`src/rtl/machine_timer.sv`:
```
// RISC-V style machine timer: 64-bit mtime/mtimecmp, MSIP, and a one-cycle-latency
// register bus with a two-state request/response handshake.
module machine_timer #(
    parameter int unsigned TICK_DIVIDE = 1
) (
    input  logic        clk,
    input  logic        rst_n,
    input  logic        bus_valid,
    input  logic        bus_write,
    input  logic [15:0] bus_address,
    input  logic [31:0] bus_write_data,
    output logic        bus_ready,
    output logic [31:0] bus_read_data,
    output logic        timer_interrupt_request,
    output logic        software_interrupt_request
);

    localparam int unsigned ADDR_W     = 16;
    localparam int unsigned DATA_W     = 32;
    localparam int unsigned TIME_W     = 64;
    localparam int unsigned PRESCALE_W = 16;

    localparam logic [ADDR_W-1:0] ADDR_MSIP        = 16'h0000;
    localparam logic [ADDR_W-1:0] ADDR_MTIMECMP_LO = 16'h4000;
    localparam logic [ADDR_W-1:0] ADDR_MTIMECMP_HI = 16'h4004;
    localparam logic [ADDR_W-1:0] ADDR_MTIME_LO    = 16'hBFF8;
    localparam logic [ADDR_W-1:0] ADDR_MTIME_HI    = 16'hBFFC;

    localparam logic [PRESCALE_W-1:0] TICK_LAST = PRESCALE_W'(TICK_DIVIDE - 1);

    typedef enum logic {
        IDLE = 1'b0,
        RESP = 1'b1
    } state_t;

    state_t                  state;
    logic [TIME_W-1:0]       mtime;
    logic [TIME_W-1:0]       mtimecmp;
    logic [PRESCALE_W-1:0]   prescale;
    logic [DATA_W-1:0]       shadow;
    logic                    msip;

    logic                    accept;
    logic                    wr;
    logic                    rd;
    logic                    mtime_wr;
    logic [ADDR_W-1:0]       word_addr;
    logic [DATA_W-1:0]       read_value;

    // Byte-lane bits are don't-care: every register is a full 32-bit word.
    assign word_addr = bus_address & 16'hFFFC;
    assign accept    = (state == IDLE) && bus_valid;
    assign wr        = accept && bus_write;
    assign rd        = accept && !bus_write;
    assign mtime_wr  = wr && ((word_addr == ADDR_MTIME_LO) || (word_addr == ADDR_MTIME_HI));

    assign software_interrupt_request = msip;

    // Read mux samples registers before any same-edge update.
    always_comb begin
        read_value = '0;
        case (word_addr)
            ADDR_MSIP:        read_value = {31'b0, msip};
            ADDR_MTIMECMP_LO: read_value = mtimecmp[31:0];
            ADDR_MTIMECMP_HI: read_value = mtimecmp[63:32];
            ADDR_MTIME_LO:    read_value = mtime[31:0];
            ADDR_MTIME_HI:    read_value = shadow;
            default:          read_value = '0;
        endcase
    end

    // Handshake FSM: accept in IDLE, pulse bus_ready for the single RESP cycle.
    always_ff @(posedge clk or negedge rst_n) begin
        if (!rst_n) begin
            state         <= IDLE;
            bus_ready     <= 1'b0;
            bus_read_data <= '0;
        end else begin
            bus_ready     <= 1'b0;
            bus_read_data <= '0;
            if (state == IDLE) begin
                if (bus_valid) begin
                    state     <= RESP;
                    bus_ready <= 1'b1;
                    if (!bus_write) begin
                        bus_read_data <= read_value;
                    end
                end
            end else begin
                state <= IDLE;
            end
        end
    end

    // Software-visible control registers and the MTIME_HI read shadow.
    always_ff @(posedge clk or negedge rst_n) begin
        if (!rst_n) begin
            msip     <= 1'b0;
            mtimecmp <= '1;
            shadow   <= '0;
        end else begin
            if (wr) begin
                case (word_addr)
                    ADDR_MSIP:        msip            <= bus_write_data[0];
                    ADDR_MTIMECMP_LO: mtimecmp[31:0]  <= bus_write_data;
                    ADDR_MTIMECMP_HI: mtimecmp[63:32] <= bus_write_data;
                    default:          ;
                endcase
            end
            if (rd && (word_addr == ADDR_MTIME_LO)) begin
                shadow <= mtime[63:32];
            end
        end
    end

    // Prescaled time base; a software write to mtime restarts the prescaler.
    always_ff @(posedge clk or negedge rst_n) begin
        if (!rst_n) begin
            mtime    <= '0;
            prescale <= '0;
        end else if (mtime_wr) begin
            prescale <= '0;
            if (word_addr == ADDR_MTIME_LO) begin
                mtime[31:0] <= bus_write_data;
            end else begin
                mtime[63:32] <= bus_write_data;
            end
        end else if (prescale == TICK_LAST) begin
            prescale <= '0;
            mtime    <= mtime + 64'd1;
        end else begin
            prescale <= prescale + 16'd1;
        end
    end

    always_ff @(posedge clk or negedge rst_n) begin
        if (!rst_n) begin
            timer_interrupt_request <= 1'b0;
        end else begin
            timer_interrupt_request <= (mtime >= mtimecmp);
        end
    end

endmodule

```
`config.mk`:
```
export PLATFORM = ihp-sg13g2
export DESIGN_NAME = machine_timer
export DESIGN_NICKNAME = d
export VERILOG_FILES = /design/src/rtl/machine_timer.sv
export SDC_FILE = /design/constraint.sdc
export NUM_CORES = 1
export LEC_CHECK = 0
export BUFFER_PORTS_ARGS = -buffer_cell sg13g2_buf_2
export CORE_UTILIZATION = 50
export CTS_BUF_LIST = sg13g2_buf_16
export DETAILED_ROUTE_END_ITERATION = 7
export PLACE_DENSITY = 0.71
export SETUP_SLACK_MARGIN = 0.4
export SLEW_MARGIN = 20
export SYNTH_ARGS = -nofsm -noshare
export SYNTH_HDL_FRONTEND = slang
export SYNTH_SLANG_ARGS = --single-unit
export TNS_END_PERCENT = 50
```
`constraint.sdc`:
```
create_clock -name clk -period 2.4 [get_ports clk]
set_input_delay 0.48 -clock clk [delete_from_list [all_inputs] [get_ports clk]]
set_output_delay 0.48 -clock clk [all_outputs]
set_load 0.005 [all_outputs]
```
==> impl_metrics.tcl, run 1 <==
set metrics [dict create \
    path_class "reg -> reg" \
    r2r-start "mtime[0]" \
    synth_top_area_share_pct 46.8 \
    drc_errors 0 \
    endpoint "mtime[12]" \
    maxCapViolCount 0 \
    die_w_um 245 \
    regToRegSetupSlack_ns 0.46 \
    regArea_mm2 0.0103 \
    nets 1659 \
    ys_seq_area_share_pct 46.8 \
    initial_core_util_pct 50.7 \
    num_antenna_cells 0 \
    clk_latency_ns 0.25 \
    tns_ns 0 \
    grt_pass1_wl_mm 74.9 \
    worstMarginPinSlew_ns 0.406 \
    grtUsageTotal_pct 10.4 \
    drv_slew 0 \
    place_congestion 0.509 \
    root_buffer "buf_16" \
    ys_ff_latch 211 \
    place_inst 1562 \
    startpoint "mtime[0]" \
    critical_path.max_fanout 8 \
    yosysMostFrequentCell "o21ai_1" \
    synth_common_cells "o21ai_1 (212), dfrbpq_1 (211), nand2_1 (152)" \
    finalWirelength_mm 48.8 \
    clkSlewWorstSetupHoldPaths_ns 0.02 \
    setup_violations 0 \
    powerDensity_mw_per_mm2 353 \
    taps 0 \
    numCtsBuffers 32 \
    fin_crit_sh_pct 80.7 \
    peakVddDrop_uv 9780 \
    port_buffers 84 \
    cts_tree "done" \
    yosys.cell_types.count 33 \
    status "finished clean" \
    rows 55 \
    ant_nets 0 \
    nFillCells 2381 \
    grt_overflow 0 \
    hold_violations 0 \
    post-dp-hpwl_mm 37.8 \
    fp.dieH_um 245 \
    cts_sinks 211 \
    drv_fanout 0 \
    ios 87 \
    r2r-end "mtime[12]" \
    worst_slack_ns 0.464 \
    ys_warn_count 1 \
    multiInputGateArea_mm2 0.0102 \
    rr_worst_depth 8 \
    dieArea_mm2 0.0601 \
    required_ns 2.53 \
    dp_slack_ns 0.0189 \
    drive_above_1_share_pct 9.77 \
    rsz0062_at_grt "true" \
    first_iter_violations 797 \
    synth_top_area_cell "dfrbpq_1" \
    dpl_cell_area_mm2 0.0229 \
    finalNonFillerCells 1607 \
    antenna_found_initial 0 \
    final_cell_area_mm2 0.0246 \
    vias_per_cell 6.97 \
    core_mm2 0.0436 \
    worst_ep_arrival_time_ns 2.06 \
    dr.pass1.iters 5 \
    fmaxAchievable_mhz 516 \
    ctsLongestPathBuffers 3 \
    holdCritPathClass "reg -> reg" \
    fin_crit_ns 1.94 \
    slew_headroom_pct 83.8 \
    netlist_area_mm2 0.0221 \
    area_delta_synth_final_pct 11.3 \
    grt_max_degree 9 \
    start_kind "register" \
    p_leak_uw 1.32 \
    vias 11200 \
    wl_per_cell_um 30.3 \
    synthCells 1452 \
    synth_nets 1504 \
    ys_top_cells_by_area "dfrbpq_1 (47%), o21ai_1 (8.7%), nand2_1 (5.0%)" \
    synth_ff_type "dfrbpq_1" \
    crit_path_end_kind "register" \
    syn_avg_cell_area_um2 15.2 \
    htree_levels 2 \
    skew_ns 0.00862 \
    grt_pass1_vias 10900 \
]
==> critical path, stage by stage, from the launching register on <==
cell      delay, ns
dfrbpq_1       0.26
and3_1         0.21
nand4_1        0.25
buf_1          0.21
nor2_1         0.23
nand4_1        0.33
a21oi_1        0.17
nand2b_1       0.11
o21ai_1        0.05
==> layer usage <==
layer | global-route usage (%) | wire length, µm | up-vias
Metal1 | - | - | 5550
Metal2 | 24.7 | 23400 | 5257
Metal3 | 17.5 | 22900 | 383
Metal4 | 0.288 | 2460 | 9
Metal5 | 0 | 30 | -
==> flip-flops by register name, summed over array words and instances (netlist names) <==
register and flops:
state 1, mtimecmp 64, timer_interrupt_request 1, software_interrupt_request 1, mtime 64, shadow 32, bus_read_data 32, prescale 16
==> repair_timing <==
action	CTS	global route
hold buffers	0	0
setup endpoints to repair	23	44
hold endpoints to repair	0	0
pin swaps	0	6
gates resized for setup	2	5
setup buffers	3	8
==> area by class of cell <==
class	instances	area share (%)
Clock buffer	34	6.27
Inverter	47	1.04
Multi-Input combinational cell	1048	41.6
Sequential cell	211	42.0
Timing Repair Buffer	267	9.13
==> how the worst min path moves through the flow <==
| stage | depth (start not counted) | endpoint | start | slack, ns |
|---|---|---|---|---|
| floorplan | 1 | state | state | 0.25 |
| global placement | 1 | state | state | 0.26 |
| detailed placement | 1 | state | state | 0.26 |
| CTS | 1 | state | state | 0.27 |
| global route | 2 | shadow[28] | shadow[28] | 0.29 |
| finish | 1 | state | state | 0.27 |
==> kinds of logic after synthesis <==
| logic type | Yosys count | synth area share, % |
|---|---|---|
| simple gates | 577 | 23.0 |
| compound gates | 397 | 17.6 |
| flops | 211 | 46.8 |
| buf+inv | 193 | 7.13 |
| xor+xnor | 40 | 2.63 |
| mux | 34 | 2.79 |
==> where the power goes <==
group / switching [µW] / internal, µW
combinational: 368 / 217
sequential: 108 / 4870
clock: 1060 / 2060
==> per-stage QoR <==
stage,total power (µW),hold WS (ns),util (%)
after global placement,5550,0.256,52.5
final,8690,0.269,56.4
after floorplan,5400,0.255,-
after detailed placement,5570,0.265,52.5
after global routing,8880,0.292,56.4
after CTS,8660,0.274,56.1
==> placed cells by master (no fill, tap or decap), types with 2 or more instances in the layout <==
cell / instances
or4_1: 9
xor2_1: 17
dfrbpq_1: 211
a21oi_1: 70
nand2b_1: 57
nor3_1: 31
nor2_1: 118
and4_1: 10
nor2b_1: 5
or2_1: 27
and2_1: 28
a21o_1: 24
or3_1: 5
o21ai_1: 212
nand2_1: 152
mux2_1: 34
nor4_2: 5
buf_4: 6
nand3_1: 44
xnor2_1: 23
buf_2: 101
buf_16: 34
nand4_1: 35
inv_1: 47
nor4_1: 30
nand3b_1: 4
nor3_2: 2
a22oi_1: 78
buf_1: 155
a221oi_1: 12
buf_8: 5
and3_1: 12
Note: power is estimated with default switching activity, not from simulation.
==> inputs of run 2 (changes only) <==
--- a/config.mk
+++ b/config.mk
@@ -5,11 +5,12 @@
 export SDC_FILE = /design/constraint.sdc
 export NUM_CORES = 1
 export LEC_CHECK = 0
+export ABC_AREA = 1
 export BUFFER_PORTS_ARGS = -buffer_cell sg13g2_buf_2
 export CORE_UTILIZATION = 50
 export CTS_BUF_LIST = sg13g2_buf_16
 export DETAILED_ROUTE_END_ITERATION = 7
-export PLACE_DENSITY = 0.71
+export PLACE_DENSITY = 0.74
 export SETUP_SLACK_MARGIN = 0.4
 export SLEW_MARGIN = 20
 export SYNTH_ARGS = -nofsm -noshare
==> constraint.sdc (replaced) <==
create_clock -name clk -period 1.7 [get_ports clk]
set_input_delay 0.34 -clock clk [delete_from_list [all_inputs] [get_ports clk]]
set_output_delay 0.34 -clock clk [all_outputs]
set_load 0.005 [all_outputs]
==> run 2 against run 1 <==
Compared with the run above: the run now ends with setup timing unresolved; synthesized area down 5.4%; first-iteration DRC count up 35%; fmax down 26%; worst hold slack worse by 0.029 ns; cell count up 23%; combinational power down 43%; clock skew down 0.0023 ns; sequential power up 34%; clock power up 42%; core utilization up 16 points; final area up 20%; critical path depth up 20; critical path type unchanged; highest routed layer unchanged.
==> impl_metrics.tcl, run 2 <==
set metrics [dict create \
    cts_tree "done" \
    synth_top_area_cell "dfrbpq_1" \
    path_class "reg -> reg" \
    whs_path_depth 2 \
    nets 2021 \
    yosys.cell_types.count 30 \
    yosysMostFrequentCell "nand2_1" \
    vias 12900 \
    start_kind "register" \
    fp.dieH_um 239 \
    grtUsageTotal_pct 12.2 \
    worst_slack_ns -0.928 \
    htree_levels 2 \
    tns_ns -33.96 \
    hold_violations 0 \
    wl_per_cell_um 29.3 \
    fmaxAchievable_mhz 381 \
    synthCells 1474 \
    violations "setup timing" \
    fin_crit_ns 2.63 \
    cts_sinks 211 \
    worst_path_max_delay_cell "dfrbpq_2" \
    final_util_pct 72.3 \
    r2r-start "mtime[1]" \
    final_common_cell "buf_1" \
    dp_slack_ns -0.802 \
    drv_slew 0 \
    drv_fanout 0 \
    slew_headroom_pct 89.2 \
    clkSlewWorstSetupHoldPaths_ns 0.03 \
    cpMostUsedCell "buf_1" \
    netlist_area_mm2 0.0209 \
    ctsLongestPathBuffers 3 \
    core_mm2 0.0409 \
    rr_worst_depth 28 \
    clk_latency_ns 0.25 \
    ys_top_cells_by_area "dfrbpq_1 (49%), nand2_1 (9.1%), o21ai_1 (6.8%)" \
    rows 53 \
    synth_nets 1526 \
    synth_compound_area_share_pct 19.1 \
    synth_top_area_share_pct 49.5 \
    synth_common_cells "nand2_1 (263), dfrbpq_1 (211), inv_1 (211)" \
    nFillCells 1691 \
    synthMuxAreaShare_pct 0.0868 \
    antenna_found_initial 0 \
    drive_above_1_share_pct 24.3 \
    status "finished, violations left" \
    worst_ep_arrival_time_ns 2.75 \
    drc_errors 0 \
    taps 0 \
    worstMarginPinSlew_ns 0.270 \
    dpl_cell_area_mm2 0.0240 \
    worstHoldEndpoint "mtimecmp[26]" \
    dr.pass1.iters 5 \
    skew_ns 0.00636 \
    p_leak_uw 0.998 \
    rsz0062_at_grt "true" \
    r2r-end "mtime[18]" \
    grt_max_degree 9 \
    wl_metal4_mm 5.09 \
    layout_common_cells "buf_1 (282), dfrbpq_1 (206), nand2_1 (205), inv_1 (186), o21ai_1 (156)" \
    ctsHoldBuffers 0 \
    maxCapViolCount 0 \
    synth_comb_area_leader "simple AND/OR/NAND/NOR gates" \
    numCtsBuffers 32 \
    syn_avg_cell_area_um2 14.2 \
    final_cell_area_mm2 0.0295 \
    place_congestion 0.532 \
    grt_pass1_vias 12100 \
    setup_violations 48 \
    max_stage_delay_ns 0.19 \
    holdCritPathClass "in -> reg" \
    area_delta_synth_final_pct 41.2 \
    top_regs "mtime x64, mtimecmp x64" \
    synth_xor_area_share_pct 1.25 \
    ys_warn_count 1 \
    ios 87 \
    initial_core_util_pct 51.2 \
    metal3_length_mm 24.4 \
    hold_start "bus_write_data[26]" \
    crit_path_end_kind "register" \
    powerDensity_mw_per_mm2 387 \
    ys_ff_latch 211 \
    regArea_mm2 0.0103 \
    multiInputGateArea_mm2 0.00950 \
    grt_overflow 0 \
    regToRegSetupSlack_ns -0.93 \
    peakVddDrop_uv 13000 \
    dieArea_mm2 0.0574 \
    finalWirelength_mm 57.6 \
    grt_pass1_wl_mm 83.3 \
    critical_path.max_fanout 3 \
    root_buffer "buf_16" \
    first_iter_violations 1075 \
    ys_seq_area_share_pct 49.5 \
    num_antenna_cells 0 \
    fin_crit_sh_pct 155 \
    ant_nets 0 \
    die_w_um 239 \
    yosys.area_share.simple_pct 22.0 \
    required_ns 1.82 \
    synth_ff_type "dfrbpq_1" \
    post-dp-hpwl_mm 39.3 \
    port_buffers 84 \
    vias_per_cell 6.56 \
    wl_metal2_mm 28.1 \
]
-- run 2: cell count changes in the layout (fill, tap and decap cells not counted), sizes merged, moves of 20 or more --
cell,previous run,this run
buf,301,570
inv,47,211
nand2,153,272
o21ai,212,156
a22oi,78,129
nand2b,57,11
a21oi,71,115
nor2,119,82
mux2,34,1
nor3,33,64
or2,27,1
and2,28,5
a21o,24,4
-- run 2: logic make-up (layout without fill, tap and decap cells) --
| kind of cell | count (synthesis) | count (layout) |
|---|---|---|
| compound gates | 408 | 408 |
| xor+xnor | 18 | 18 |
| buf+inv | 286 | 781 |
| flops | 211 | 211 |
| mux | 1 | 1 |
| simple gates | 550 | 550 |
-- run 2: final cells by class --
| cell class | instances | share of cell area, % |
|---|---|---|
| Multi-Input combinational cell | 977 | 32.2 |
| Clock buffer | 34 | 5.22 |
| Sequential cell | 211 | 35.0 |
| Inverter | 211 | 4.40 |
| Timing Repair Buffer | 536 | 23.2 |
-- run 2: worst max-delay path by stage --
stage | slack (ns) | cells past startpoint | startpoint | endpoint
2_1_floorplan | -0.73 | 17 | mtime[0] | mtime[59]
3_3_place_gp | -0.64 | 25 | mtime[1] | mtime[39]
3_5_place_dp | -0.80 | 21 | mtime[1] | mtime[58]
4_1_cts | -0.78 | 21 | mtime[1] | mtime[58]
5_1_grt | -1.10 | 28 | mtime[1] | mtime[18]
6_report | -0.93 | 28 | mtime[1] | mtime[18]
-- run 2: stage by stage --
step	total power, µW	cells	hold slack (ns)
2_1_floorplan	6780	1474	0.258
3_3_place_gp	6960	1766	0.268
3_5_place_dp	6970	1766	0.267
4_1_cts	11400	1930	0.227
5_1_grt	11600	1969	0.215
6_report	11400	1969	0.239
-- run 2: per-layer routing --
layer   GRT usage (%)  share of wire (%)  vias to the layer above
Metal1              -                  -                     6170
Metal2           29.8                 49                     5976
Metal3           19.1                 42                      753
Metal4           1.14                8.8                       20
Metal5              0               0.17                        -
-- run 2: power breakdown --
part / switching, µW / total (µW) / internal (µW)
Clock: 1520 / 4430 / 2910
Combinational: 199 / 336 / 137
Sequential: 51.8 / 6670 / 6620
-- run 2: critical path: cells and delay by family, from the launching register on --
kind,cells,cell delay [ns]
buffers and inverters,18,1.41
and+or+nand+nor,9,0.83
DFF,1,0.19
AOI/OAI and AO/OA,1,0.08
-- run 2: repair_timing --
action / 4_1_cts / 5_1_grt
setup endpoints to repair: 184 / 207
resized for setup: 146 / 194
pin swaps: 58 / 135
setup buffers: 130 / 39
endpoints found under the hold margin: 0 / 0
==> inputs of run 3 (changes only) <==
--- a/config.mk
+++ b/config.mk
@@ -5,12 +5,11 @@
 export SDC_FILE = /design/constraint.sdc
 export NUM_CORES = 1
 export LEC_CHECK = 0
-export ABC_AREA = 1
 export BUFFER_PORTS_ARGS = -buffer_cell sg13g2_buf_2
 export CORE_UTILIZATION = 50
 export CTS_BUF_LIST = sg13g2_buf_16
 export DETAILED_ROUTE_END_ITERATION = 7
-export PLACE_DENSITY = 0.74
+export PLACE_DENSITY = 0.73
 export SETUP_SLACK_MARGIN = 0.4
 export SLEW_MARGIN = 20
 export SYNTH_ARGS = -nofsm -noshare
==> run 3 against run 2 <==
Compared with the run above: the run now ends clean; clock skew grew 0.0011 ns; worst setup slack gained 1.0 ns; global-route usage shrank 0.89 points; non-clock buffer count shrank 60; fmax grew 61%; register-to-register slack gained 1.0 ns; final area shrank 4.5%; largest power group unchanged.
==> impl_metrics.tcl, run 3 (synthesis gave the netlist of run 1 again) <==
set metrics [dict create \
    wl_per_cell_um 29.9 \
    rows 55 \
    antenna_found_initial 0 \
    grtUsageTotal_pct 11.3 \
    slew_headroom_pct 88.9 \
    layout_common_cells "buf_1 (250), o21ai_1 (212), dfrbpq_1 (187), nand2_1 (143), buf_2 (143)" \
    ctsLongestPathBuffers 3 \
    regToRegSetupSlack_ns 0.07 \
    final_common_cell "buf_1" \
    numCtsBuffers 32 \
    ios 87 \
    crit_path_end_kind "register" \
    num_antenna_cells 0 \
    vias_per_cell 6.79 \
    taps 0 \
    holdCritPathClass "in -> reg" \
    grt_pass1_wl_mm 81.9 \
    post-dp-hpwl_mm 40.1 \
    fin_crit_sh_pct 95.7 \
    worstMarginPinSlew_ns 0.278 \
    fmaxAchievable_mhz 614 \
    core_mm2 0.0436 \
    ctsHoldBuffers 0 \
    nets 1868 \
    finalWirelength_mm 54.3 \
    place_congestion 0.497 \
    finalPower_uw 12700 \
    dieArea_mm2 0.0601 \
    skew_ns 0.00750 \
    critical_path.max_fanout 3 \
    endpoint "mtime[58]" \
    startpoint "mtime[12]" \
    p_leak_uw 1.19 \
    rr_worst_depth 9 \
    fin_crit_ns 1.63 \
    die_w_um 245 \
    cts_sinks 211 \
    maxCapViolCount 0 \
    powerDensity_mw_per_mm2 450 \
    nFillCells 2082 \
    setup_violations 0 \
    clkSlewWorstSetupHoldPaths_ns 0.03 \
    initial_core_util_pct 50.7 \
    grt_pass1_vias 11700 \
    r2r-end "mtime[58]" \
    cts_tree "done" \
    tns_ns 0 \
    path_class "reg -> reg" \
    multiInputGateArea_mm2 0.0108 \
    worst_path_max_delay_cell "or4_1" \
    cpMostUsedCell "buf_2" \
    grt_overflow 0 \
    whs_path_depth 2 \
    drv_slew 0 \
    top_regs "mtime x64, mtimecmp x64" \
    required_ns 1.83 \
    dr.pass1.iters 5 \
    drc_errors 0 \
    htree_levels 2 \
    first_iter_violations 1004 \
    start_kind "register" \
    r2r-start "mtime[12]" \
    drv_fanout 0 \
    worst_ep_arrival_time_ns 1.76 \
    ant_nets 0 \
    fp.dieH_um 245 \
    hold_violations 0 \
    root_buffer "buf_16" \
    path_cells "nand4_1, buf_2, or2_1, or4_1, nor4_2, buf_2, nand3_1, mux2_1, nand2b_1" \
    rsz0062_at_grt "true" \
    peakVddDrop_uv 7990 \
    clk_latency_ns 0.25 \
    grt_max_degree 9 \
    drive_above_1_share_pct 22.1 \
    area_delta_synth_final_pct 27.5 \
    status "finished clean" \
    max_stage_delay_ns 0.26 \
    port_buffers 84 \
    regArea_mm2 0.0104 \
    vias 12300 \
]
==> run 3: cell count changes in the layout (fill, tap and decap cells not counted), moves of 37 or more <==
| cell | delta |
|---|---|
| o21ai_1 | +56 |
| a22oi_1 | -51 |
| a21oi_1 | -52 |
| nor2_1 | +37 |
| nand2b_1 | +46 |
| inv_1 | -139 |
| nand2_1 | -62 |
| nand2_2 | -57 |
==> run 3: timing repair <==
item / in CTS / in global routing
setup endpoints to repair: 120 / 201
setup buffers: 67 / 49
gates resized for setup: 106 / 120
pin swaps: 83 / 70
==> run 3: where the power goes <==
| group | total, µW | switching (µW) | internal (µW) |
|---|---|---|---|
| Clock | 4400 | 1500 | 2910 |
| Combinational | 1280 | 688 | 588 |
| Sequential | 7000 | 114 | 6890 |
==> run 3: per-layer routing <==
layer | GRT usage [%] | up-vias | wire, µm
Metal5 | 0 | - | 37
Metal4 | 0.547 | 8 | 3550
Metal3 | 17.5 | 600 | 23300
Metal2 | 28.4 | 5737 | 27400
Metal1 | - | 5989 | -
==> run 3: area by class of cell <==
cell class / count / area share [%]
timing repair buffer: 476 / 18.3
clock buffer: 34 / 5.47
inverter: 47 / 0.908
sequential: 211 / 36.8
multi-input combinational: 1048 / 38.5
==> run 3: worst max-delay path: cells and delay by family, from the launching register on <==
family / cells / cell delay, ns
AND/OR/NAND/NOR: 6 / 0.93
buffers and inverters: 2 / 0.27
multiplexers: 1 / 0.14
flip-flops: 1 / 0.18
==> run 3: how the worst min path moves through the flow <==
| stage | startpoint | endpoint | slack [ns] |
|---|---|---|---|
| 3_3_place_gp | shadow[20] | shadow[20] | 0.27 |
| 6_report | bus_write_data[24] | mtimecmp[56] | 0.26 |
| 2_1_floorplan | state | state | 0.25 |
| 4_1_cts | bus_write_data[24] | mtimecmp[56] | 0.23 |
| 5_1_grt | bus_write_data[10] | mtimecmp[10] | 0.23 |
| 3_5_place_dp | shadow[20] | shadow[20] | 0.28 |
==> run 3: stage by stage <==
stage | utilization, % | area (µm²) | setup WS, ns | hold slack, ns | instances
after floorplan | - | 23000 | 0.169 | 0.255 | 1452
after global placement | 55.6 | 24300 | 0.0169 | 0.273 | 1666
after detailed placement | 55.6 | 24300 | -0.0300 | 0.277 | 1666
after CTS | 62.1 | 27100 | 0.0863 | 0.230 | 1767
after global routing | 64.6 | 28200 | 0.00177 | 0.233 | 1816
final | 64.6 | 28200 | 0.0725 | 0.259 | 1816
